===== config.mk =====
export PLATFORM = asap7
export DESIGN_NAME = rcu_pll_seq
export DESIGN_NICKNAME = d
export VERILOG_FILES = /design/src/rtl/rcu_pll_seq.sv
export SDC_FILE = /design/constraint.sdc
export NUM_CORES = 1
export LEC_CHECK = 0
export BUFFER_PORTS_ARGS = -buffer_cell BUFx2_ASAP7_75t_R
export CAP_MARGIN = 20
export CORE_MARGIN = 0.5
export CORE_UTILIZATION = 53
export CORNER = BC
export DETAILED_ROUTE_END_ITERATION = 8
export PLACE_DENSITY = 0.82
export SLEW_MARGIN = 20
export SYNTH_ARGS = -nofsm -noshare
export SYNTH_HDL_FRONTEND = slang
export SYNTH_SLANG_ARGS = --single-unit

===== constraint.sdc =====
# times in ps, capacitances in fF
create_clock -name clk_i -period 200 [get_ports clk_i]
set_input_delay 40 -clock clk_i [delete_from_list [all_inputs] [get_ports clk_i]]
set_output_delay 40 -clock clk_i [all_outputs]
set_load 0.5 [all_outputs]

===== src/rtl/rcu_pll_seq.sv =====
// PLL lock sequencer and core-reset conditioner for the reset and clock unit.
// Waits a programmable lock time after any PLL (re)configuration, then hands the core mux to the PLL.
module rcu_pll_seq #(
    parameter int RST_HOLD   = 8,
    parameter int LOCK_WIDTH = 16
) (
    input  logic                  clk_i,
    input  logic                  rst_n_i,
    input  logic                  wdt_rst_n_i,
    input  logic                  pll_en_i,
    input  logic [2:0]            clk_cfg_i,
    input  logic [4:0]            core_sel_i,
    input  logic [LOCK_WIDTH-1:0] lock_cyc_i,
    input  logic                  sel_ack_i,
    output logic                  sel_pll_o,
    output logic                  pll_strb_o,
    output logic                  busy_o,
    output logic                  core_rst_n_o
);

    typedef enum logic [2:0] {
        ST_IDLE,
        ST_LOCK,
        ST_SWITCH,
        ST_RUN,
        ST_BYPASS
    } state_t;

    localparam logic [7:0] HOLD_LAST = 8'(RST_HOLD - 1);

    state_t                state_reg, state_next;
    logic [LOCK_WIDTH-1:0] cnt_reg, cnt_next;
    logic [8:0]            cfg_reg;
    logic [8:0]            cfg_cur;
    logic [LOCK_WIDTH-1:0] lock_load;
    logic                  changed;
    logic                  sel_pll_reg, sel_pll_next;
    logic                  strb_reg, strb_next;
    logic                  busy_reg, busy_next;

    assign cfg_cur   = {pll_en_i, clk_cfg_i, core_sel_i};
    assign changed   = (cfg_cur != cfg_reg);
    // A zero lock time would never expire on the ==1 check, so clamp it to one cycle
    assign lock_load = (lock_cyc_i == '0) ? LOCK_WIDTH'(1) : lock_cyc_i;

    always_ff @(posedge clk_i or negedge rst_n_i) begin
        if (!rst_n_i) begin
            state_reg   <= ST_IDLE;
            cnt_reg     <= '0;
            cfg_reg     <= '0;
            sel_pll_reg <= 1'b0;
            strb_reg    <= 1'b0;
            busy_reg    <= 1'b0;
        end else begin
            state_reg   <= state_next;
            cnt_reg     <= cnt_next;
            cfg_reg     <= cfg_cur;
            sel_pll_reg <= sel_pll_next;
            strb_reg    <= strb_next;
            busy_reg    <= busy_next;
        end
    end

    always_comb begin
        state_next = state_reg;
        cnt_next   = cnt_reg;
        case (state_reg)
            ST_IDLE: begin
                if (pll_en_i) begin
                    state_next = ST_LOCK;
                    cnt_next   = lock_load;
                end
            end
            ST_LOCK: begin
                if (!pll_en_i) begin
                    state_next = ST_IDLE;
                end else if (changed) begin
                    cnt_next = lock_load;
                end else if (cnt_reg == LOCK_WIDTH'(1)) begin
                    state_next = ST_SWITCH;
                end else begin
                    cnt_next = cnt_reg - LOCK_WIDTH'(1);
                end
            end
            ST_SWITCH: begin
                if (!pll_en_i || changed) begin
                    state_next = ST_BYPASS;
                end else if (sel_ack_i) begin
                    state_next = ST_RUN;
                end
            end
            ST_RUN: begin
                if (!pll_en_i || changed) begin
                    state_next = ST_BYPASS;
                end
            end
            ST_BYPASS: begin
                // Stay here until the mux confirms it is back on HFOSC
                if (!sel_ack_i) begin
                    if (pll_en_i) begin
                        state_next = ST_LOCK;
                        cnt_next   = lock_load;
                    end else begin
                        state_next = ST_IDLE;
                    end
                end
            end
            default: state_next = ST_IDLE;
        endcase
    end

    always_comb begin
        sel_pll_next = 1'b0;
        strb_next    = 1'b0;
        busy_next    = 1'b0;
        case (state_next)
            ST_LOCK:   busy_next = 1'b1;
            ST_SWITCH: begin
                sel_pll_next = 1'b1;
                busy_next    = 1'b1;
            end
            ST_RUN: begin
                sel_pll_next = 1'b1;
                strb_next    = 1'b1;
            end
            ST_BYPASS: busy_next = 1'b1;
            default:   ;
        endcase
    end

    assign sel_pll_o  = sel_pll_reg;
    assign pll_strb_o = strb_reg;
    assign busy_o     = busy_reg;

    // Core reset: asserted asynchronously by either source, released after sync + hold count
    logic       core_arst_n;
    logic [1:0] rst_sync_reg;
    logic [7:0] hold_cnt_reg;
    logic       core_rst_n_reg;

    assign core_arst_n = rst_n_i & wdt_rst_n_i;

    always_ff @(posedge clk_i or negedge core_arst_n) begin
        if (!core_arst_n) begin
            rst_sync_reg   <= 2'b00;
            hold_cnt_reg   <= 8'd0;
            core_rst_n_reg <= 1'b0;
        end else begin
            rst_sync_reg <= {rst_sync_reg[0], 1'b1};
            if (rst_sync_reg[1] && !core_rst_n_reg) begin
                if (hold_cnt_reg == HOLD_LAST) begin
                    core_rst_n_reg <= 1'b1;
                end else begin
                    hold_cnt_reg <= hold_cnt_reg + 8'd1;
                end
            end
        end
    end

    assign core_rst_n_o = core_rst_n_reg;

endmodule


After elaboration in Yosys (flattened, before gate mapping)
Index checks and enable logic that the tools add are counted.
{ "totals": {"regBits": 42, "latch_bits": 0, "ram_bits": 0, "romBits": 0, "in_bits": 29, "out_inout_bits": 4, "word_cells": 59, "memories": 0} }
{ "op_classes": {"n_addsub": 2, "mul": 0, "div": 0, "order_cmp": 0, "eq_ne": 14, "shifts": 0, "muxes": 20, "n_bitwise": 2, "n_reduce_logical": 12} }
{ "ops": {"columns": ["op", "n"], "rows": [
  ["$mux W16", 6],
  ["$pmux W16 S3", 1],
  ["$mux W3", 8],
  ["$eq A16 B1 Y1 const B", 1],
  ["$logic_not A16 Y1", 1],
  ["$sub A16 B1 Y16 const B", 1],
  ["$pmux W3 S5", 1],
  ["$eq A3 B2 Y1 const B", 4],
  ["$ne A9 B9 Y1", 1],
  ["$add A8 B1 Y8 const B", 1],
  ["$eq A8 B3 Y1 const B", 1],
  ["$eq A3 B1 Y1 const B", 2],
  ["$eq A3 B3 Y1 const B", 2],
  ["$mux W1", 4],
  ["$ne A2 B2 Y1 const B", 2],
  ["$reduce_and A2 Y1", 2],
  ["$reduce_and A4 Y1", 1],
  ["$logic_not A3 Y1", 1],
  ["$ne A3 B3 Y1 const B", 1],
  ["$reduce_bool A3 Y1", 1],
  ["$reduce_or A3 Y1", 1],
  ["$logic_not A1 Y1", 2],
  ["$reduce_or A2 Y1", 1],
  ["$and A1 B1 Y1", 1],
  ["3 further kinds", 3]
]} }

Logic depth before layout (Yosys ltp)
Gate-level depths: netlist (run 1).
{ "logic_depth": {"word_depth": 8, "ltp_mapped": 7} }

Worst setup path after synthesis (run 1)
OpenSTA, ideal clock, no wires.
{ "synth_path": {"path_kind": "reg-to-reg", "from": "reg state_reg[1]", "to": "reg cnt_reg[8]", "setup_time_ps": 15.0, "t_arrival_ps": 193.0, "required_ps": 185.0, "slack_ps": -8.0, "path_stages_with_launch": 7, "path_buffers": 1, "synth_period_minus_slack_ps": 208.0, "path_cell_list": "DFFASRHQNx1 > AND2x2 > OA21x2 > BUFx2 > OAI21x1 > OA211x2 > AOI21x1"} }
{ "synth_via": {"elab_chain_cells": 3, "elab_cells_between_ends": 9, "classes_between": "eq/ne: 5; mux: 1; reduce/logical: 3"} }
{ "synth_lines": {"columns": ["item", "line_no", "source"], "rows": [
  ["start: declaration", "31", "state_t state_reg, state_next;"],
  ["start signal: assignment", "55", "state_reg <= state_next;"],
  ["$eq A3 B1 Y1, or another cell as far along", "67", "case (state_reg)"],
  ["$ne A3 B3 Y1 (no source line), or another cell as far along", null, null],
  ["$reduce_and A4 Y1 (no source line)", null, null],
  ["end signal: assignment", "56", "cnt_reg <= cnt_next;"],
  ["end: declaration", "32", "logic [LOCK_WIDTH-1:0] cnt_reg, cnt_next;"]
]} }
Parallel ways exist; a longest one is shown, timed or not.
A chain may end at the register's enable or synchronous reset.

Worst setup path in the final report (run 1)
{ "layout_path": {"from": "reg cfg_reg[6]", "to": "reg cnt_reg[12]"} }
{ "layout_via": {"elab_chain_cells": 4, "elab_cells_between_ends": 6, "classes_between": "eq/ne: 2; mux: 3; reduce/logical: 1"} }
{ "layout_lines": {"columns": ["item", "line_no", "source"], "rows": [
  ["start: declaration", "33", "logic [8:0] cfg_reg;"],
  ["start signal: assignment", "57", "cfg_reg <= cfg_cur;"],
  ["$ne A9 B9 Y1 (*)", "42", "assign changed = (cfg_cur != cfg_reg);"],
  ["$mux W16", "77", "end else if (changed) begin"],
  ["$mux W16", "75", "if (!pll_en_i) begin"],
  ["$pmux W16 S3", "67", null]
]} }
Mark *: on every way between the ends. The rest lies on a longest branch, timed or not. The select of a mux whose other input is x is not followed.

==> results of run 1 <==
==> worst max path at each step <==
stage,from,endpoint,depth (start not counted)
final,cfg_reg[6]$_DFF_PN0_,cnt_reg[12]$_DFFE_PN0P_,7
after global routing,cfg_reg[6]$_DFF_PN0_,cnt_reg[11]$_DFFE_PN0P_,7
after CTS,cfg_reg[6]$_DFF_PN0_,cnt_reg[12]$_DFFE_PN0P_,7
after detailed placement,core_sel_i[3],cnt_reg[3]$_DFFE_PN0P_,8
after global placement,core_sel_i[3],cnt_reg[3]$_DFFE_PN0P_,8
after floorplan,cfg_reg[6]$_DFF_PN0_,cnt_reg[12]$_DFFE_PN0P_,7
==> layer usage <==
layer	vias up	track usage [%]
M2	1475	21.9
M4	29	2.02
M6	0	0
M5	0	2.90
M1	1027	-
M7	-	0
M3	178	21.1
==> worst max-delay path, stage by stage, from the launching register on <==
cell,delay (ps)
DFFASRHQNx1,49
XNOR2x1,18
AO221x1,24
OR3x2,26
OR4x1,26
BUFx6f,17
AO32x1,22
AO22x2,18
==> cells by family (layout without fill, tap and decap cells) <==
family | after synthesis | after routing | synth area share (%)
compound gates | 67 | 67 | 22.7
xor+xnor | 14 | 14 | 6.48
buf+inv | 32 | 118 | 5.06
flops | 41 | 41 | 44.3
other cells | 1 | 42 | 0.125
simple gates | 73 | 73 | 21.3
==> placed cells by master, fill, tap and decap left out, types with 2 or more instances in the layout <==
cell / synthesis / routed
AND2x2: 14 / 14
AO32x1: 2 / 2
AND3x1: 10 / 10
AOI21x1: 10 / 10
AOI22x1: 3 / 3
INVx1: 24 / 24
BUFx6f: 2 / 5
INVx2: 2 / 2
TIEHIx1: 1 / 42
OR3x1: 5 / 4
XNOR2x2: 4 / 4
BUFx2: 2 / 45
AO22x1: 4 / 4
AND5x2: 2 / 2
OR3x2: 1 / 2
AND4x1: 8 / 8
AND5x1: 4 / 4
NAND2x1: 7 / 7
BUFx3: 2 / 39
AO22x2: 2 / 2
DFFASRHQNx1: 41 / 41
OA21x2: 15 / 15
XNOR2x1: 2 / 2
OR5x1: 2 / 2
NAND3x1: 2 / 2
OAI21x1: 7 / 7
AO221x1: 2 / 2
OR4x1: 7 / 7
OAI22x1: 7 / 7
XOR2x2: 8 / 8
AO21x1: 11 / 11
NOR2x1: 7 / 6
==> per-stage QoR <==
stage / setup slack [ps] / cells / total power [W]
after global routing: -8.34 / 415 / 0.000664
final: -3.52 / 415 / 0.000645
after CTS: -4.04 / 411 / 0.000640
after detailed placement: -15.4 / 394 / 0.000475
after floorplan: -3.41 / 269 / 0.000415
after global placement: -13.5 / 394 / 0.000473
==> repair_timing <==
| action | in CTS | in global routing |
|---|---|---|
| endpoints found under the hold margin | 8 | 0 |
| setup endpoints to repair | 14 | 16 |
| hold buffers | 8 | 0 |
| setup buffers | 1 | 4 |
| gates resized for setup | 3 | 2 |
| pin swaps | 4 | 7 |
==> power by group through the flow <==
stage / logic, W / registers, W / clock network [W]
5_1_grt: 0.000197 / 0.000291 / 0.000176
3_5_place_dp: 0.000178 / 0.000297 / 0
4_1_cts: 0.000182 / 0.000290 / 0.000168
3_3_place_gp: 0.000176 / 0.000296 / 0
2_1_floorplan: 0.000115 / 0.000300 / 0
6_report: 0.000189 / 0.000289 / 0.000166
==> Yosys cell counts <==
cell,n,area share (%)
INVx1,24,3.0
AND2x2,14,3.5
TIEHIx1,1,0.12
AO22x2,2,0.83
OAI21x1,7,2.3
AO22x1,4,1.5
AND3x2,1,0.29
AND2x4,1,0.42
AOI21x1,10,3.3
AOI221x1,1,0.58
AOI211x1,1,0.50
AND5x2,2,1.7
OA211x2,1,0.33
OA21x2,15,4.4
AO221x1,2,0.83
XOR2x2,8,3.7
XNOR2x2,4,1.8
BUFx2,2,0.42
OA31x2,1,0.62
OR4x1,7,2.0
XNOR2x1,2,1.0
NOR3x1,1,0.46
AO21x1,11,2.7
OR3x2,1,0.29
AND4x1,8,2.3
OR2x2,1,0.25
AND3x1,10,2.5
DFFASRHQNx1,41,44
AND5x1,4,1.3
OR3x1,5,1.2
AOI22x1,3,1.2
AO32x1,2,0.66
INVx2,2,0.33
OR5x1,2,0.66
BUFx3,2,0.50
NAND2x1,7,1.7
OAI22x1,7,2.9
NOR2x1,7,1.7
NAND3x1,2,0.91
BUFx6f,2,0.83
==> layout make-up <==
class / count / area share (%)
clock inverter: 2 / 0.349
tap: 60 / 3.80
clock buffer: 6 / 1.17
timing repair buffer: 84 / 15.3
sequential: 41 / 33.8
multi-input combinational: 154 / 39.0
tie: 42 / 3.99
inverter: 26 / 2.53
==> key figures, run 1 <==
Outcome
  – Result of the run: complete, but fails checks
  – Violated checks: negative setup slack

Final layout
  – Share of cells above drive strength 1: 41.7%
  – Area of the multi-input gates: around 18 um2
  – Fill cell count: approximately 350
  – Largest register FFs: 16
  – Fin area: roughly 46 um2
  – Fin nets: 383
  – Register Area: 15.5 um2
  – Area Growth Syn to Fin: 31.0%
  – Final antenna diode count: 0
  – Post-layout util: 70.1%

Synth
  – Syn. warnings: 1
  – #FFs+latches synth: 41
  – Sequential area share after synthesis: approximately 44%
  – Mapped Cells: roughly 230
  – Synthesized area per cell: 0.154 um2
  – Mapped cell area: 35.1 um2
  – Number of distinct library cells after synthesis: 40

Detailed routing
  – DR WL M4: 69 um
  – Iter 0 DRT Violations: 67
  – Drt first pass iters: 4
  – M2 wire length: between 200 and 250 um
  – Antenna Violating Nets Remaining: 0
  – DRT Wirelength: 650 um
  – Top sig layer: M5
  – Routed vias/inst: 6.53
  – Via Count: 2,709
  – Wirelength per Cell: 1.57 um
  – # DRC: 0
  – DR WL M3: approximately 340 um

Pwr
  – Power per Cell Area: 14,000 nW/um2
  – Clock power share: 25.8%
  – Switch Pwr: around 0.00022 W
  – Pint: 0.000426 W
  – Worst vdd ir: 3.78 mV
  – P_leak: 23.3 nW
  – Sw Share: 33.9%
  – Flop pwr share: 44.8%
  – Logic pwr share: 29.4%

Placed design
  – Area after DPL: 44.0 um2
  – Global placement routability congestion: between 0.5 and 0.6
  – DP HPWL: 524 um
  – Port Buffer Count: 32

Timing
  – Fmax achieved: 4.91 GHz
  – Slew @ Worst Pin: 59.9 ps
  – Final Hold Vio Count: 0
  – Worst hold slack: approximately 2.6 ps
  – Setup_tns: -22.8 ps
  – Final setup violation count: 14
  – Max-slew headroom: between 80% and 90%
  – Clk_skew: 3.60 ps
  – Slew Limit Fails: 0
  – Tmin final: 204 ps
  – Final worst slack: -3.52 ps
  – Fin crit share: 102%
  – RSZ-0062 raised after global routing: yes

Clock tree
  – CTS tree: built
  – Total clock sinks: between 40 and 50
  – CTS root buf: BUFx2
  – Clk pin slew, worst setup/hold paths: around 28 ps
  – CTS Buffer Depth: 2
  – Skew-Pair Late Insertion Delay: 40 ps
  – Htree depth: 2
  – Total CTS buffers: 5

Die
  – Die width: 9.14 um
  – Top-Level Pins: 33
  – Core footprint: 65.6 um2
  – Die Area: 83.5 um2
  – Core Rows: 30
  – Die height: 9.14 um
  – Initial Util: 53.5%

Global routing
  – First-pass GRT wire length: 1.08 mm
  – Remaining global-route overflow: 0
  – Gr usage total: 9.87%
  – Largest net degree at the start of global routing: 19
  – Vias in the first global route: 2,577

Job
  – Max-Cap Viols: 0

Worst setup path
  – Required time of the critical path: about 240 ps
  – CP endpoint kind: flop
  – WP data arrival: 242 ps
  – RR Startpoint: cfg_reg[6]$_DFF_PN0_
  – Crit start category: flop
  – Reg2Reg Setup Slack: -4 ps
  – Crit Path Max Fanout: 9
  – Worst r2r dst: cnt_reg[12]$_DFFE_PN0P_
  – Worst r2r path cells: 7
  – Critical path class: flop to flop

Hold path
  – Hold Path Class: input port to async pin
Note: power is estimated with default switching activity, not from simulation.
==> run 2: changes to the inputs <==
ABC_AREA = 1   (was default)
CORE_UTILIZATION = 54   (was 53)
==> run 2 against run 1 <==
Effect of this change:
- the run still ends with negative setup slack unresolved
- setup slack got worse by 2.8 ps
- routed wire length rose by 21%
- flip-flop and latch count is the same
- combinational power up 110%
- utilization fell by 0.22 points
- critical path depth grew 2
- worst hold slack got worse by 1.0 ps
- die area is 26% higher
- largest power group is now combinational logic
==> key figures, run 2 <==
Outcome
  – Result of the run: complete, but fails checks
  – Violated checks: negative setup slack

Detailed routing
  – Via Count: about 3.2k
  – Drt first pass iters: 3
  – Routed vias/inst: 5.77
  – DRT Wirelength: 784 um
  – M2 wire length: 278 um
  – Antenna Violating Nets Remaining: 0
  – DR WL M3: 436 um
  – # DRC: 0
  – Wirelength per Cell: 1.40 um
  – DR WL M4: 53 um
  – Iter 0 DRT Violations: 28

Timing
  – Slew Limit Fails: 0
  – RSZ-0062 raised after global routing: yes
  – Final setup violation count: 13
  – Slew @ Worst Pin: 68.2 ps
  – Final worst slack: -6.34 ps
  – Fmax achieved: slightly below 5 GHz
  – Fin crit share: 103%
  – Final Hold Vio Count: 0
  – Tmin final: 206 ps
  – Clk_skew: 4.13 ps
  – Max-slew headroom: 78.7%

Synth
  – #FFs+latches synth: 41
  – Syn. warnings: 1
  – Post-synth top area share: around a third
  – Synthesized area per cell: 0.131 um2
  – Ys async rst share: 100%
  – Synth area leader: DFFASRHQNx1
  – Top_reg_cell synth: DFFASRHQNx1
  – Number of distinct library cells after synthesis: 31
  – Most frequent cell after synthesis: INVx1
  – Synth area leaders: DFFASRHQNx1 33%, NOR2x1 9.0%, XOR2x2 8.3%
  – Mapped Cells: 354
  – Mapped cell area: 46.5 um2
  – Most frequent cells after synthesis: 58 x INVx1, 48 x NOR2x1, 41 x DFFASRHQNx1
  – Sequential area share after synthesis: 33.4%

Final layout
  – Largest register FFs: 16
  – Final cell count without fillers: 559
  – Fin nets: ~520
  – Area Growth Syn to Fin: 27.6%
  – Final antenna diode count: 0
  – Fill cell count: 430
  – Commonest non-fill, non-tap cell in the layout: INVx1
  – Commonest non-fill, non-tap cells in the layout: 56 x INVx1, 52 x BUFx3, 43 x NOR2x1, 42 x TIEHIx1, 41 x DFFASRHQNx1
  – Fin area: 59.3 um2
  – Post-layout util: 69.9%
  – Share of cells above drive strength 1: 37.3%

Worst setup path
  – WP data arrival: 235 ps
  – Critical path cell sequence: XOR2x2 -> NAND3x1 -> NOR2x1 -> NAND2x2 -> NOR2x2 -> BUFx6f -> NOR2x1 -> OAI21x1 -> NAND2x2
  – CP endpoint kind: flop
  – Reg2Reg Setup Slack: -6 ps
  – Worst r2r path cells: 9
  – Slowest Stage Delay on Critical Path: about 50 ps
  – Crit start category: flop
  – Worst path slowest cell: DFFASRHQNx1
  – RR Startpoint: cfg_reg[0]$_DFF_PN0_
  – CP endpoint: cnt_reg[7]$_DFFE_PN0P_
  – Worst r2r dst: cnt_reg[7]$_DFFE_PN0P_
  – Crit Path Max Fanout: 8
  – Critical path class: flop to flop
  – Required time of the critical path: 229 ps
  – Crit path from: cfg_reg[0]$_DFF_PN0_

Clock tree
  – Skew-Pair Late Insertion Delay: 42 ps
  – Htree depth: 2
  – Total clock sinks: a little over 40
  – Total CTS buffers: 5
  – CTS Buffer Depth: 2
  – CTS root buf: BUFx2
  – CTS tree: built
  – Clk pin slew, worst setup/hold paths: 31 ps

Hold path
  – Hold Path Class: input port to async pin

Pwr
  – Logic pwr share: 44.8%
  – Flop pwr share: a little under two fifths
  – P_leak: 33.2 nW
  – Clock power share: ~18%
  – Worst vdd ir: just over 6 mV
  – Pint: 0.000535 W
  – Switch Pwr: 0.000353 W
  – Power per Cell Area: 15,000 nW/um2
  – Sw Share: 39.8%

Die
  – Die width: 10.3 um
  – Initial Util: 54.8%
  – Top-Level Pins: 33
  – Die height: 10.3 um
  – Die Area: 106 um2
  – Core Rows: 34
  – Core footprint: 84.8 um2

Job
  – Max-Cap Viols: 0

Placed design
  – Port Buffer Count: 32
  – Area after DPL: 56.2 um2
  – # placed instances: approximately 540
  – DP HPWL: 647 um
  – Global placement routability congestion: about 0.52

Global routing
  – First-pass GRT wire length: 1.34 mm
  – Gr usage total: 9.43%
  – Largest net degree at the start of global routing: 18
  – Remaining global-route overflow: 0
  – Vias in the first global route: 3,202
-- run 2: changes by cell type in the layout (fill, tap and decap cells not counted), sizes merged, moves of 12 or more --
cell	previous run	this run
INV	28	62
OAI21	7	30
NOR2	7	52
OA21	15	2
BUF	90	102
NAND2	7	53
XOR2	8	24
-- run 2: metal layers --
metal | share of wire [%] | track usage, %
M4 | 6.8 | 1.88
M2 | 35 | 20.4
M3 | 56 | 21.2
M5 | 1.9 | 1.98
M6 | 0 | 0
M7 | 0 | 0
-- run 2: worst min-delay path by stage --
| stage | end | slack [ps] | cells after the start |
|---|---|---|---|
| finish | cfg_reg[6]$_DFF_PN0_ | 2 | 1 |
| global route | cfg_reg[6]$_DFF_PN0_ | 0.5 | 1 |
| CTS | cfg_reg[6]$_DFF_PN0_ | 2 | 1 |
| detailed placement | rst_sync_reg[1]$_DFF_PN0_ | 31 | 1 |
| global placement | rst_sync_reg[1]$_DFF_PN0_ | 31 | 1 |
| floorplan | busy_o$_DFF_PN0_ | 23 | 0 |
-- run 2: worst max-delay path: cells and delay by family, from the launching register on --
| family | cells | cell delay (ps) |
|---|---|---|
| flip-flops | 1 | 50 |
| AND/OR/NAND/NOR | 6 | 82 |
| XOR/XNOR | 1 | 27 |
| AO/OA/AOI/OAI | 1 | 11 |
| buffers and inverters | 1 | 18 |
-- run 2: area by class of cell --
class | count | area (um2) | area share (%)
clock buffers | 5 | 0.365 | 0.615
clock inverters | 3 | 0.262 | 0.443
inverters | 59 | 2.65 | 4.48
multi-input cells | 244 | 28.0 | 47.2
flip-flops and latches | 41 | 15.5 | 26.2
well taps | 68 | 1.98 | 3.35
tie cells | 42 | 1.84 | 3.10
repair buffers | 97 | 8.65 | 14.6
-- run 2: through the flow --
stage               TNS [ps]  power, W  setup slack, ps  hold WS (ps)
floorplan              -88.9  0.000629            -7.82          23.1
global placement       -72.5  0.000705            -7.18          30.9
detailed placement     -85.6  0.000714            -8.39          31.5
CTS                    -13.8  0.000879            -2.75          1.92
global route            -126  0.000917            -10.4         0.510
finish                 -39.3  0.000888            -6.34          1.54
-- run 2: kinds of logic after synthesis --
group                     after synthesis  synth area share, %
buffers and inverters                  68                 8.10
xor gates and xnor gates               25                 8.63
AOI/OAI and AO/OA                      57                 14.0
DFF                                    41                 33.4
and+or+nand+nor                       162                 35.7
other                                   1               0.0941
-- run 2: repair_timing --
action                                 CTS  global route
resized for setup                        3            13
setup buffers                            5             6
hold buffers                             3             0
endpoints found under the hold margin    3             0
pin swaps                                9            10
setup endpoints to repair               12            17
-- run 2: power groups by stage --
stage	Combinational, W	Clock [W]	Sequential [W]
3_3_place_gp	0.000370	0	0.000335
4_1_cts	0.000386	0.000164	0.000329
6_report	0.000398	0.000162	0.000329
2_1_floorplan	0.000288	0	0.000341
5_1_grt	0.000414	0.000171	0.000331
3_5_place_dp	0.000378	0	0.000336
==> run 3: changes to the inputs <==
BUFFER_PORTS_ARGS = -buffer_cell BUFx4_ASAP7_75t_R   (was -buffer_cell BUFx2_ASAP7_75t_R)
CORE_UTILIZATION = 60   (was 54)
PLACE_DENSITY = 0.86   (was 0.82)
clock period = 248 ps   (was 200 ps; I/O delays follow)
==> run 3 against run 2 <==
Effect of this change:
- the flow now finishes without violations
- global-route usage increased by 0.50 points
- combinational power decreased by 32%
- utilization increased by 1.3 points
- non-clock buffer count decreased by 56
- clock power decreased by 9.9%
- critical path type unchanged
- sequential power decreased by 17%
- largest power group is now sequential cells
- register-to-register slack improved by 24 ps
- worst hold slack improved by 9.5 ps
- cell area decreased by 9.2%
==> key figures, run 3 (synthesis gave the netlist of run 2 again) <==
Detailed routing
  – DR WL M4: 43 um
  – DR WL M3: slightly below 400 um
  – M2 wire length: 279 um
  – Drt first pass iters: 3
  – Antenna Violating Nets Remaining: 0
  – DRT Wirelength: 723 um
  – # DRC: 0
  – Via Count: 3,041
  – Routed vias/inst: about 6
  – Wirelength per Cell: 1.45 um
  – Iter 0 DRT Violations: 25

Timing
  – Worst hold slack: 11.0 ps
  – Fmax achieved: between 4 and 5 GHz
  – Slew @ Worst Pin: slightly below 70 ps
  – Setup_tns: 0 ps
  – Tmin final: 231 ps
  – Final Hold Vio Count: 0
  – RSZ-0062 raised after global routing: no
  – Clk_skew: 5.28 ps
  – Fin crit share: about 93%
  – Final setup violation count: 0
  – Final worst slack: 17.4 ps
  – Slew Limit Fails: 0
  – Max-slew headroom: about four fifths

Global routing
  – M3 Use GR: 21.2%
  – GR peak layer: M2
  – GR Layer Usage M4: 2.02%
  – M2 usage: 22.8%
  – Largest net degree at the start of global routing: 32
  – Remaining global-route overflow: 0
  – First-pass GRT wire length: between 1 and 1.5 mm
  – Gr usage total: 9.93%
  – Vias in the first global route: ~3.0k

Placed design
  – Port Buffer Count: 32
  – Pre-CTS WS: 10.0 ps
  – DP HPWL: 579 um
  – Area after DPL: 53.1 um2
  – Global placement routability congestion: 0.549

Die
  – Top-Level Pins: 33
  – Die width: slightly below 10 um
  – Die height: 9.80 um
  – Core Rows: 32
  – Die Area: a little under 100 um2
  – Core footprint: 75.6 um2
  – Initial Util: ~60%

Pwr
  – Pint: 0.000427 W
  – Flop pwr share: 39.7%
  – Clock power share: between 20% and 30%
  – Power per Cell Area: roughly 13,000 nW/um2
  – Logic pwr share: 39.1%
  – P_leak: 28.3 nW
  – Worst vdd ir: 4.06 mV
  – Total power: slightly below 0.0007 W
  – Switch Pwr: 0.000263 W
  – Sw Share: around two fifths

Clock tree
  – Setup repair bufs after CTS: 0
  – Post-CTS sizing: 0
  – Skew-Pair Late Insertion Delay: around 42 ps
  – Htree depth: 2
  – Total clock sinks: about 40
  – Total CTS buffers: 5
  – Hold buffer count at cts: 0
  – Clk pin slew, worst setup/hold paths: roughly 28 ps
  – CTS Buffer Depth: 2
  – CTS tree: built
  – CTS root buf: BUFx2

Final layout
  – Register Area: ~16 um2
  – Fin nets: 463
  – Largest register FFs: 16
  – Commonest non-fill, non-tap cells in the layout: 58 x INVx1, 48 x NOR2x1, 42 x TIEHIx1, 41 x DFFASRHQNx1, 40 x NAND2x1
  – Share of cells above drive strength 1: 25.7%
  – Area Growth Syn to Fin: 15.9%
  – Fin area: ~54 um2
  – Fill cell count: 408
  – Commonest non-fill, non-tap cell in the layout: INVx1
  – Area of the multi-input gates: 27.1 um2
  – Final antenna diode count: 0

Worst setup path
  – Critical path class: flop to flop
  – CP endpoint kind: flop
  – Required time of the critical path: 276 ps
  – Crit Path Max Fanout: 8
  – WP data arrival: 258 ps
  – Crit start category: flop

Job
  – Max-Cap Viols: 0

Outcome
  – Result of the run: complete, no violations

Hold path
  – Hold Path Class: input port to flop
-- run 3: layout make-up --
cell class / instances / area share (%)
inverters: 59 / 4.87
well taps: 64 / 3.47
clock inverters: 2 / 0.271
clock buffers: 6 / 1.11
flip-flops and latches: 41 / 28.9
multi-input cells: 244 / 50.4
repair buffers: 41 / 7.64
tie cells: 42 / 3.41
-- run 3: routing by layer --
| metal | share of wire, % | up-vias |
|---|---|---|
| M7 | 0 | - |
| M6 | 0 | 0 |
| M4 | 5.9 | 20 |
| M5 | 1.7 | 0 |
| M2 | 39 | 1674 |
| M1 | - | 1218 |
| M3 | 54 | 129 |
-- run 3: power groups by stage --
stage          clock [W]  combinational, W  sequential, W
6_report        0.000146          0.000270       0.000274
3_5_place_dp           0          0.000269       0.000280
5_1_grt         0.000154          0.000281       0.000277
2_1_floorplan          0          0.000231       0.000275
4_1_cts         0.000147          0.000270       0.000274
3_3_place_gp           0          0.000265       0.000279
-- run 3: path summary, 6_finish.rpt --
path | from | end | slack [ps] | cells past startpoint
min reg2reg | rst_sync_reg[0]$_DFF_PN0_ | rst_sync_reg[1]$_DFF_PN0_ | 29 | 1
max reg2reg | cnt_reg[2]$_DFFE_PN0P_ | cnt_reg[10]$_DFFE_PN0P_ | 17 | 8
max in group asynchronous | rst_n_i | rst_sync_reg[0]$_DFF_PN0_ | 185 | 2
max | cnt_reg[2]$_DFFE_PN0P_ | cnt_reg[10]$_DFFE_PN0P_ | 17 | 8
min in group asynchronous | rst_n_i | cfg_reg[1]$_DFF_PN0_ | 13 | 1
min | clk_cfg_i[2] | cfg_reg[7]$_DFF_PN0_ | 11 | 1
-- run 3: critical path: stages (launching register included) --
cell and delay (ps):
DFFASRHQNx1 51, NAND2x1 18, NOR2x1 26, NAND3x1 31
NOR2x2 13, AOI21x1 26, BUFx6f 24, OAI21x1 13
NAND2x2 10
-- run 3: through the flow --
| step | std cells | util, % |
|---|---|---|
| after floorplan | 395 | - |
| after global placement | 491 | 70.3 |
| after detailed placement | 491 | 70.3 |
| after CTS | 499 | 71.2 |
| after global routing | 499 | 71.2 |
| final | 499 | 71.2 |
